`config.mk`:
```
export PLATFORM = ihp-sg13g2
export DESIGN_NAME = cmp_track
export DESIGN_NICKNAME = d
export VERILOG_FILES = /design/src/rtl/cmp_pkg.sv /design/src/rtl/cmp_stage.sv /design/src/rtl/cmp_track.sv
export SDC_FILE = /design/constraint.sdc
export NUM_CORES = 1
export LEC_CHECK = 0
export ABC_AREA = 1
export BUFFER_PORTS_ARGS = -buffer_cell sg13g2_buf_2
export CORE_UTILIZATION = 45
export DETAILED_ROUTE_END_ITERATION = 8
export PLACE_DENSITY = 0.68
export SLEW_MARGIN = 20
export SYNTH_ARGS = -nofsm -noshare
export SYNTH_HDL_FRONTEND = slang
export SYNTH_HIERARCHICAL = 1
export SYNTH_SLANG_ARGS = --single-unit
export TNS_END_PERCENT = 20
```
`constraint.sdc`:
```
create_clock -name clk -period 1.35 [get_ports clk]
set_input_delay 0.2025 -clock clk [delete_from_list [all_inputs] [get_ports clk]]
set_output_delay 0.2025 -clock clk [all_outputs]
set_load 0.03 [all_outputs]
```
`src/rtl/cmp_pkg.sv`:
```
// Shared types for the cmp_track window statistics block.
// Holds the FSM state enum, the sample width and the compare-result bundle.
package cmp_pkg;

    localparam int DW = 4;

    typedef enum logic [1:0] {
        S_IDLE = 2'd0,
        S_ACC  = 2'd1,
        S_OUT  = 2'd2
    } state_t;

    typedef struct packed {
        logic gt;
        logic eq;
        logic lt;
    } cmp_t;

    function automatic cmp_t cmp_fn(
        input logic [DW-1:0] a,
        input logic [DW-1:0] b
    );
        cmp_t r;
        r.gt = (a > b);
        r.eq = (a == b);
        r.lt = (a < b);
        return r;
    endfunction

endpackage

```
`src/rtl/cmp_stage.sv`:
```
// Combinational unsigned comparator: o_res = {a>b, a==b, a<b}.
// Ports: i_a, i_b (DW-bit samples), o_res (cmp_t result).
module cmp_stage
    import cmp_pkg::*;
(
    input  logic [DW-1:0] i_a,
    input  logic [DW-1:0] i_b,
    output cmp_t          o_res
);

    assign o_res = cmp_fn(i_a, i_b);

endmodule

```
`src/rtl/cmp_track.sv`:
```
// Window tracker: collects WIN samples, presents max/min/all-equal.
// Ports: clk, rst_n, clr, in_valid/in_ready/in_data (sample stream),
// out_valid/out_ready, out_max, out_min, out_same (result);
// out_up/out_dn trend counts only when CMP_TRACK_TREND_EN is defined.
module cmp_track
    import cmp_pkg::*;
#(
    parameter int WIN = 4
) (
    input  logic          clk,
    input  logic          rst_n,
    input  logic          clr,
    input  logic          in_valid,
    output logic          in_ready,
    input  logic [DW-1:0] in_data,
    output logic          out_valid,
    input  logic          out_ready,
    output logic [DW-1:0] out_max,
    output logic [DW-1:0] out_min,
`ifdef CMP_TRACK_TREND_EN
    output logic [DW-1:0] out_up,
    output logic [DW-1:0] out_dn,
`endif
    output logic          out_same
);

    localparam logic [3:0] WIN_C = 4'(WIN);

    state_t r_state;
    state_t w_state_nxt;

    // r_live keeps in_ready low until the first edge after reset release.
    logic          r_live;
    logic [3:0]    r_cnt;
    logic [DW-1:0] r_max, r_min, r_prev;
    logic          r_same;
    logic [DW-1:0] r_omax, r_omin;
    logic          r_osame;

    cmp_t w_cmax, w_cmin, w_cprev;

    logic          w_first, w_acc, w_hs, w_last;
    logic [3:0]    w_cnt_nxt;
    logic [DW-1:0] w_nmax, w_nmin;
    logic          w_nsame;

    cmp_stage u_cmp_max  (.i_a(in_data), .i_b(r_max),  .o_res(w_cmax));
    cmp_stage u_cmp_min  (.i_a(in_data), .i_b(r_min),  .o_res(w_cmin));
    cmp_stage u_cmp_prev (.i_a(in_data), .i_b(r_prev), .o_res(w_cprev));

    always_ff @(posedge clk or negedge rst_n) begin
        if (!rst_n) r_state <= S_IDLE;
        else        r_state <= w_state_nxt;
    end

    always_comb begin
        w_state_nxt = r_state;
        out_valid   = 1'b0;
        in_ready    = 1'b0;
        unique case (r_state)
            S_IDLE: begin
                in_ready = r_live;
                if (w_acc) w_state_nxt = S_ACC;
            end
            S_ACC: begin
                in_ready = r_live;
                if (w_acc && w_last) w_state_nxt = S_OUT;
            end
            S_OUT: begin
                out_valid = 1'b1;
                if (out_ready) w_state_nxt = S_IDLE;
            end
            default: w_state_nxt = S_IDLE;
        endcase
        // clr wins over any accept or handshake.
        if (clr) w_state_nxt = S_IDLE;
    end

    assign w_first   = (r_state == S_IDLE);
    assign w_acc     = in_valid & in_ready & ~clr;
    assign w_hs      = out_valid & out_ready;
    assign w_cnt_nxt = w_first ? 4'd1 : r_cnt + 4'd1;
    assign w_last    = (w_cnt_nxt == WIN_C);

    assign w_nmax  = (w_first || w_cmax.gt) ? in_data : r_max;
    assign w_nmin  = (w_first || w_cmin.lt) ? in_data : r_min;
    assign w_nsame = w_first ? 1'b1 : (r_same & w_cprev.eq);

    always_ff @(posedge clk or negedge rst_n) begin
        if (!rst_n) begin
            r_live  <= 1'b0;
            r_cnt   <= '0;
            r_max   <= '0;
            r_min   <= '0;
            r_prev  <= '0;
            r_same  <= 1'b0;
            r_omax  <= '0;
            r_omin  <= '0;
            r_osame <= 1'b0;
        end else begin
            r_live <= 1'b1;
            if (clr || w_hs) begin
                r_cnt <= '0;
            end else if (w_acc) begin
                r_cnt  <= w_cnt_nxt;
                r_max  <= w_nmax;
                r_min  <= w_nmin;
                r_same <= w_nsame;
                r_prev <= in_data;
                if (w_last) begin
                    r_omax  <= w_nmax;
                    r_omin  <= w_nmin;
                    r_osame <= w_nsame;
                end
            end
        end
    end

    assign out_max  = r_omax;
    assign out_min  = r_omin;
    assign out_same = r_osame;

    logic w_unused;

`ifdef CMP_TRACK_TREND_EN
    logic [DW-1:0] r_up, r_dn, r_oup, r_odn;
    logic [DW-1:0] w_nup, w_ndn;

    assign w_nup = w_first ? '0 : r_up + DW'(w_cprev.gt);
    assign w_ndn = w_first ? '0 : r_dn + DW'(w_cprev.lt);

    always_ff @(posedge clk or negedge rst_n) begin
        if (!rst_n) begin
            r_up  <= '0;
            r_dn  <= '0;
            r_oup <= '0;
            r_odn <= '0;
        end else if (w_acc) begin
            r_up <= w_nup;
            r_dn <= w_ndn;
            if (w_last) begin
                r_oup <= w_nup;
                r_odn <= w_ndn;
            end
        end
    end

    assign out_up = r_oup;
    assign out_dn = r_odn;
    assign w_unused = ^{w_cmax.eq, w_cmax.lt, w_cmin.gt, w_cmin.eq};
`else
    assign w_unused = ^{w_cmax.eq, w_cmax.lt, w_cmin.gt, w_cmin.eq,
                        w_cprev.gt, w_cprev.lt};
`endif

endmodule

```
==> results of run 1 <==
-- routing by layer --
| layer | part of all wire [%] | up-vias | track usage, % |
|---|---|---|---|
| Metal1 | - | 738 | - |
| Metal2 | 52 | 554 | 12.3 |
| Metal3 | 47 | 20 | 9.17 |
| Metal4 | 1.5 | 0 | 0.0733 |
| Metal5 | 0 | - | 0 |
-- registers in the layout, summed over array words and instances, names as in the netlist --
register / cells
r_min: 4
r_cnt: 4
r_same: 1
r_state: 2
r_live: 1
out_min: 4
r_max: 4
out_max: 4
r_prev: 4
out_same: 1
-- layout make-up --
class                   count  area (um2)  area share, %
clock buffers               9         131           3.94
clock inverters             3        16.3          0.493
inverters                  21         120           3.61
multi-input cells         141        1320           39.7
flip-flops and latches     29        1420           42.9
tie cells                   1        7.26          0.219
repair buffers             37         305           9.20
-- stage by stage --
step / power, mW / instance area [um2] / worst slack, ns
after CTS: 2.22 / 3310 / 0.154
after floorplan: 1.64 / 2880 / 0.250
after global placement: 1.75 / 3160 / 0.115
after global routing: 2.32 / 3310 / 0.0274
final: 2.20 / 3310 / 0.187
after detailed placement: 1.76 / 3160 / 0.0899
-- critical path, delay by kind of cell, from the launching register on --
| kind | cells | cell delay, ns |
|---|---|---|
| and+or+nand+nor | 5 | 0.48 |
| buffers and inverters | 2 | 0.31 |
| DFF | 1 | 0.19 |
| AOI/OAI and AO/OA | 1 | 0.05 |
-- path summary, 6_finish.rpt --
path                            start          to  slack (ns)  cells after the start
max in group asynchronous       rst_n    out_same        0.84                      2
hold / removal              out_ready  r_state[1]        0.21                      3
setup reg to reg           r_state[0]    out_same        0.19                      8
setup / recovery           r_state[0]    out_same        0.19                      8
min in group asynchronous       rst_n    r_max[1]        0.22                      1
hold reg to reg            out_min[0]  out_min[0]        0.29                      2
-- power breakdown --
part / switching (mW) / internal [mW] / total (mW)
registers: 0.0702 / 1.31 / 1.38
logic: 0.200 / 0.167 / 0.367
clock network: 0.209 / 0.250 / 0.459
total: 0.479 / 1.72 / 2.20
-- cell usage in the layout (no fill, tap or decap) --
cell      instances
nand2_1          39
dfrbpq_1         29
inv_1            21
nor2_1           20
buf_2            20
o21ai_1          17
buf_1            17
a21oi_1          13
nand2_2           9
buf_4             9
nand3_1           7
xnor2_1           6
nor2b_1           5
nand2b_1          4
mux2_1            4
nor2_2            3
inv_2             3
nor2b_2           3
a21o_1            2
nand3b_1          2
a21oi_2           2
xor2_1            2
nand4_1           1
and3_1            1
tiehi             1
nor3_1            1
==> flow_metrics.tcl, run 1 <==
set metrics [dict create \
    ys_warn_count 6 \
    path_cells "nor2_1 -> inv_1 -> nand2_1 -> nor2_2 -> nand2_2 -> buf_1 -> nand2_1 -> o21ai_1" \
    power.leakage_nw 185 \
    root_buffer "buf_4" \
    grt_pass1_wl_um 7540 \
    post_drt_wl_per_cell_um 18.8 \
    grt_setup_unrepaired "false" \
    start_kind "flip-flop" \
    initial_core_util_pct 47.8 \
    clk_latency_ns 0.22 \
    syn_area_um2 2880 \
    crit_top_cell "nand2_1" \
    ant_nets 0 \
    wl_metal4_um 67 \
    fp.dieW_um 115 \
    drv_cap 0 \
    clock-sinks 29 \
    hpwlAfterDp_um 3590 \
    synth_cells 194 \
    period_minus_slack_ns 1.16 \
    areaGrowthSynthToFinish_pct 15.1 \
    cp_data_arrival_time_ns 1.25 \
    cts_hold_buf 0 \
    taps 0 \
    io_buffers 19 \
    peakVddDrop_v 0.00593 \
    fin_crit_sh_pct 86.2 \
    gp_congestion 0.509 \
    num-fill-cells 349 \
    vias 1312 \
    crit_slowest_cell "dfrbpq_1" \
    place_inst 229 \
    detailedRoute.firstIterationViolations 49 \
    setup_viol 0 \
    htree_num_levels 3 \
    wl_metal2_um 2340 \
    cts_tree "done" \
    slew_headroom_pct 91.2 \
    wl_metal3_um 2130 \
    grt_pass1_vias 1329 \
    crit_required_ns 1.43 \
    finClkSkew_ns 0.00432 \
    avgSynthCellArea_um2 14.9 \
    cts.path.max_buffers 2 \
    diodes 0 \
    vias_per_cell 5.44 \
    cp_slowest_stage_delay_ns 0.19 \
    syn_nets 203 \
    post_cts_resized 0 \
    crit_type "flip-flop to flip-flop" \
    postRouteWirelength_um 4530 \
    drive_above_1_share_pct 20.3 \
    tightest_slew_ns 0.221 \
    grt_overflow 0 \
    nNetsFinal 249 \
    track_usage_pct 5.30 \
    postCtsSetupBuffers 0 \
    dieArea_um2 13200 \
    clkTransAtPathRegs_ns 0.04 \
    setup_tns_ns 0 \
    hp-class "input pin to flip-flop" \
    core_area_um2 6020 \
    power_density_nw_per_um2 664 \
    crit_path_end_kind "flip-flop" \
    die_h_um 115 \
    cts_made_buffers 9 \
    whs_ns 0.210 \
    final_core_util_pct 55.0 \
    fmax_ghz 0.860 \
    finalHoldViolCount 0 \
    cp_max_fo 7 \
    ios 20 \
    finalNonFillerCells 241 \
    dr.pass1.iters 4 \
    antenna_found_initial 0 \
    status "finished, final reports clean" \
    rows 20 \
    drc 0 \
    drv_fanout 0 \
    drv_slew 0 \
    grt_max_degree 9 \
]
Note: power is estimated with default switching activity, not from simulation.
==> inputs of run 2 (changes only) <==
--- a/config.mk
+++ b/config.mk
@@ -7,9 +7,9 @@
 export LEC_CHECK = 0
 export ABC_AREA = 1
 export BUFFER_PORTS_ARGS = -buffer_cell sg13g2_buf_2
-export CORE_UTILIZATION = 45
+export CORE_UTILIZATION = 30
 export DETAILED_ROUTE_END_ITERATION = 8
-export PLACE_DENSITY = 0.68
+export PLACE_DENSITY = 0.49
 export SLEW_MARGIN = 20
 export SYNTH_ARGS = -nofsm -noshare
 export SYNTH_HDL_FRONTEND = slang
==> flow_metrics.tcl, run 2 (synthesized netlist as in run 1, its figures left out) <==
set metrics [dict create \
    initial_core_util_pct 31.3 \
    track_usage_pct 4.35 \
    antenna_found_initial 0 \
    cts.path.max_buffers 2 \
    ant_nets 0 \
    grt_setup_unrepaired "false" \
    cts_tree "done" \
    period_minus_slack_ns 1.14 \
    grt_pass1_vias 1378 \
    crit_type "flip-flop to flip-flop" \
    dr.pass1.iters 4 \
    areaGrowthSynthToFinish_pct 15.5 \
    fp.dieW_um 133 \
    fmax_ghz 0.876 \
    cp_data_arrival_time_ns 1.25 \
    fin_area_um2 3330 \
    grt_max_degree 9 \
    gp_congestion 0.477 \
    status "finished, final reports clean" \
    hp-class "input pin to asynchronous set/reset pin" \
    crit_required_ns 1.46 \
    drc 0 \
    dp_slack_ns 0.0307 \
    core_area_um2 9210 \
    die_h_um 133 \
    clk_latency_ns 0.23 \
    rows 25 \
    detailedRoute.firstIterationViolations 38 \
    ios 20 \
    grt_pass1_wl_um 8120 \
    finClkSkew_ns 0.00817 \
    setup_viol 0 \
    fin_crit_sh_pct 84.6 \
    hpwlAfterDp_um 4110 \
    power_density_nw_per_um2 668 \
    clkTransAtPathRegs_ns 0.04 \
    tightest_slew_ns 0.259 \
    final_common_cell "nand2_1" \
    nNetsFinal 250 \
    power.leakage_nw 375 \
    post_drt_wl_per_cell_um 21.2 \
    htree_num_levels 3 \
    cts_made_buffers 9 \
    dieArea_um2 17700 \
    peakVddDrop_v 0.00545 \
    setup_ws_ns 0.208 \
    drv_slew 0 \
    slew_headroom_pct 89.7 \
    finalHoldViolCount 0 \
    placed_area_um2 3180 \
    cp_max_fo 7 \
    start_kind "flip-flop" \
    root_buffer "buf_4" \
    diodes 0 \
    drv_cap 0 \
    io_buffers 19 \
    crit_path_end_kind "flip-flop" \
    mostFrequentLayoutCells "nand2_1 (39), dfrbpq_1 (29), buf_2 (23)" \
    final_core_util_pct 36.1 \
    taps 0 \
    postRouteWirelength_um 5140 \
    drive_above_1_share_pct 21.5 \
    setup_tns_ns 0 \
    grt_overflow 0 \
    vias_per_cell 5.38 \
    vias 1303 \
    clock-sinks 29 \
    drv_fanout 0 \
]
-- run 2: changes by cell type in the layout (fill, tap and decap cells not counted) --
cell,delta
buf_1,-2
buf_2,+3
-- run 2: worst paths after layout --
kind	start	endpoint	slack, ns	cells after the start
max	r_min[2]	out_min[1]	0.21	9
min	rst_n	out_min[2]	0.21	1
max reg2reg	r_min[2]	out_min[1]	0.21	9
min reg2reg	out_min[3]	out_min[3]	0.29	2
max in group asynchronous	rst_n	out_same	0.80	2
min in group clk	out_ready	r_state[1]	0.21	3
-- run 2: routing by layer --
| layer | wire (um) | global-route usage (%) |
|---|---|---|
| Metal2 | 2610 | 9.82 |
| Metal3 | 2450 | 7.79 |
| Metal4 | 77 | 0 |
| Metal5 | 0 | 0 |
-- run 2: power by group --
part	internal, mW	switching (mW)	total (mW)
clock	0.250	0.221	0.471
sequential	1.31	0.0709	1.38
combinational	0.167	0.209	0.377
-- run 2: timing repair --
action | in CTS | in global routing
setup buffers | 0 | 0
hold buffers | 0 | 0
setup endpoints to repair | 0 | 1
resized for setup | 0 | 1
endpoints found under the hold margin | 0 | 0
-- run 2: metrics by stage --
stage	std cells	hold WS, ns	total power [mW]
after floorplan	194	0.269	1.64
after global placement	230	0.279	1.76
after detailed placement	230	0.284	1.77
after CTS	242	0.202	2.24
after global routing	242	0.203	2.33
final	242	0.206	2.22
-- run 2: final cells by class --
type	count	area, um2
Fill cell	627	5880
Sequential cell	29	1420
Multi-Input combinational cell	141	1320
Timing Repair Buffer	38	318
Clock buffer	9	131
Inverter	21	120
Clock inverter	3	16.3
Tie cell	1	7.26
-- run 2: worst max-delay path: stages (launching register included) --
cell and delay (ns):
dfrbpq_1 0.21, xnor2_1 0.13, nand3b_1 0.06, nand2_1 0.05, nor2_1 0.09, nor2_2 0.09, buf_1 0.10, o21ai_1 0.13
nand3_1 0.11, nand2_1 0.05
==> inputs of run 3 (changes only) <==
--- a/config.mk
+++ b/config.mk
@@ -5,11 +5,11 @@
 export SDC_FILE = /design/constraint.sdc
 export NUM_CORES = 1
 export LEC_CHECK = 0
-export ABC_AREA = 1
+export ABC_AREA = 0
 export BUFFER_PORTS_ARGS = -buffer_cell sg13g2_buf_2
 export CORE_UTILIZATION = 30
 export DETAILED_ROUTE_END_ITERATION = 8
-export PLACE_DENSITY = 0.49
+export PLACE_DENSITY = 0.5
 export SLEW_MARGIN = 20
 export SYNTH_ARGS = -nofsm -noshare
 export SYNTH_HDL_FRONTEND = slang
==> constraint.sdc (replaced) <==
create_clock -name clk -period 1.1 [get_ports clk]
set_input_delay 0.165 -clock clk [delete_from_list [all_inputs] [get_ports clk]]
set_output_delay 0.165 -clock clk [all_outputs]
set_load 0.03 [all_outputs]
==> flow_metrics.tcl, run 3 <==
set metrics [dict create \
    ys_warn_count 6 \
    setup_ws_ns -0.0299 \
    crit_path_end_kind "flip-flop" \
    cts_made_buffers 9 \
    hp-class "input pin to flip-flop" \
    finClkSkew_ns 0.00415 \
    crit_path_start "r_min[0]" \
    hp-start "clr" \
    r2r_start "r_min[0]" \
    cp_top_family "compound AO/OA/AOI/OAI gates" \
    start_kind "flip-flop" \
    violations "negative setup slack" \
    hpwlAfterDp_um 3860 \
    cp.depth 7 \
    cp_max_fo 4 \
    nNetsFinal 211 \
    drv_cap 0 \
    drc 0 \
    wl_metal4_um 52 \
    crit_required_ns 1.21 \
    gp_congestion 0.485 \
    tightest_slew_ns 0.216 \
    dr.pass1.iters 4 \
    clk_latency_ns 0.22 \
    avgSynthCellArea_um2 20.0 \
    fin_area_um2 3410 \
    syn_nets 149 \
    register_area_um2 1430 \
    root_buffer "buf_4" \
    crit_type "flip-flop to flip-flop" \
    whs_ns 0.114 \
    status "finished, violations left" \
    period_minus_slack_ns 1.13 \
    fp.dieW_um 132 \
    vias_per_cell 5.85 \
    fmax_ghz 0.885 \
    reg2reg_slack_ns -0.03 \
    core_area_um2 9070 \
    multi_input_area_um2 1330 \
    power_density_nw_per_um2 753 \
    power.leakage_nw 367 \
    grt_overflow 0 \
    syn_area_um2 2810 \
    track_usage_pct 4.47 \
    num-fill-cells 603 \
    rows 25 \
    clock-sinks 29 \
    finalHoldViolCount 0 \
    crit_slowest_cell "dfrbpq_2" \
    final_core_util_pct 37.6 \
    final_common_cell "buf_1" \
    grt_pass1_vias 1284 \
    reg2regPathDepth 7 \
    ios 20 \
    grt_setup_unrepaired "true" \
    grt_max_degree 9 \
    detailedRoute.firstIterationViolations 54 \
    path_cells "nor2b_2 -> a21o_1 -> a21o_1 -> and2_2 -> inv_2 -> a21oi_2 -> mux2_1" \
    drive_above_1_share_pct 31.5 \
    dieArea_um2 17300 \
    timing.rr.end "r_min[0]" \
    slew_headroom_pct 91.4 \
    clkTransAtPathRegs_ns 0.04 \
    crit_top_cell "a21o_1" \
    cp_data_arrival_time_ns 1.24 \
    cp_slowest_stage_delay_ns 0.20 \
    fin_crit_sh_pct 103 \
    wl_metal2_um 2860 \
    cts_tree "done" \
    antenna_found_initial 0 \
    io_buffers 19 \
    ant_nets 0 \
    areaGrowthSynthToFinish_pct 21.5 \
    taps 0 \
    grt_pass1_wl_um 8280 \
    vias 1188 \
    htree_num_levels 3 \
    drv_slew 0 \
    placed_area_um2 3210 \
    post_drt_wl_per_cell_um 25.1 \
    crit_end "r_min[0]" \
    wl_metal3_um 2180 \
    diodes 0 \
    path_buf_inv 1 \
    postRouteWirelength_um 5090 \
    synth_cells 140 \
    peakVddDrop_v 0.00504 \
    cts.path.max_buffers 2 \
    initial_core_util_pct 30.9 \
    setup_viol 8 \
    drv_fanout 0 \
    die_h_um 132 \
    mostFrequentLayoutCells "buf_1 (27), mux2_1 (25), buf_2 (25)" \
]
-- run 3: power breakdown --
group          switching [mW]  internal (mW)  total, mW
clock network           0.267          0.306      0.574
registers              0.0464           1.56       1.61
logic                   0.170          0.218      0.388
-- run 3: worst min-delay path by stage --
stage / endpoint / depth (start not counted)
finish: r_state[1] / 2
floorplan: r_state[1] / 1
CTS: r_state[1] / 2
global placement: r_same / 2
global route: r_state[1] / 2
detailed placement: r_same / 2
-- run 3: per-layer routing --
metal	vias to the layer above	share of wire [%]	GRT usage [%]
Metal4	0	1.0	0
Metal2	530	56	11.8
Metal1	648	-	-
Metal3	10	43	6.69
Metal5	-	0	0
-- run 3: area by class of cell --
| type | instances | area share (%) |
|---|---|---|
| tie cells | 1 | 0.213 |
| clock buffers | 9 | 3.83 |
| multi-input cells | 101 | 38.9 |
| flip-flops and latches | 29 | 42.0 |
| inverters | 6 | 1.01 |
| clock inverters | 3 | 0.479 |
| repair buffers | 54 | 13.5 |
-- run 3: stage by stage --
| step | TNS, ns | power [mW] | std cells | setup WS [ns] |
|---|---|---|---|---|
| CTS | -0.204 | 2.57 | 202 | -0.0329 |
| global route | -0.940 | 2.69 | 203 | -0.104 |
| finish | -0.201 | 2.57 | 203 | -0.0299 |
| detailed placement | -0.959 | 1.98 | 190 | -0.0929 |
| global placement | -0.926 | 1.98 | 190 | -0.0734 |
| floorplan | 0 | 1.83 | 140 | 0.0217 |
-- run 3: timing repair --
| action | in CTS | in global routing |
|---|---|---|
| pin swaps | 2 | 5 |
| setup buffers | 0 | 1 |
| endpoints found under the setup margin | 8 | 22 |
| hold buffers | 0 | 0 |
| gates resized for setup | 4 | 10 |
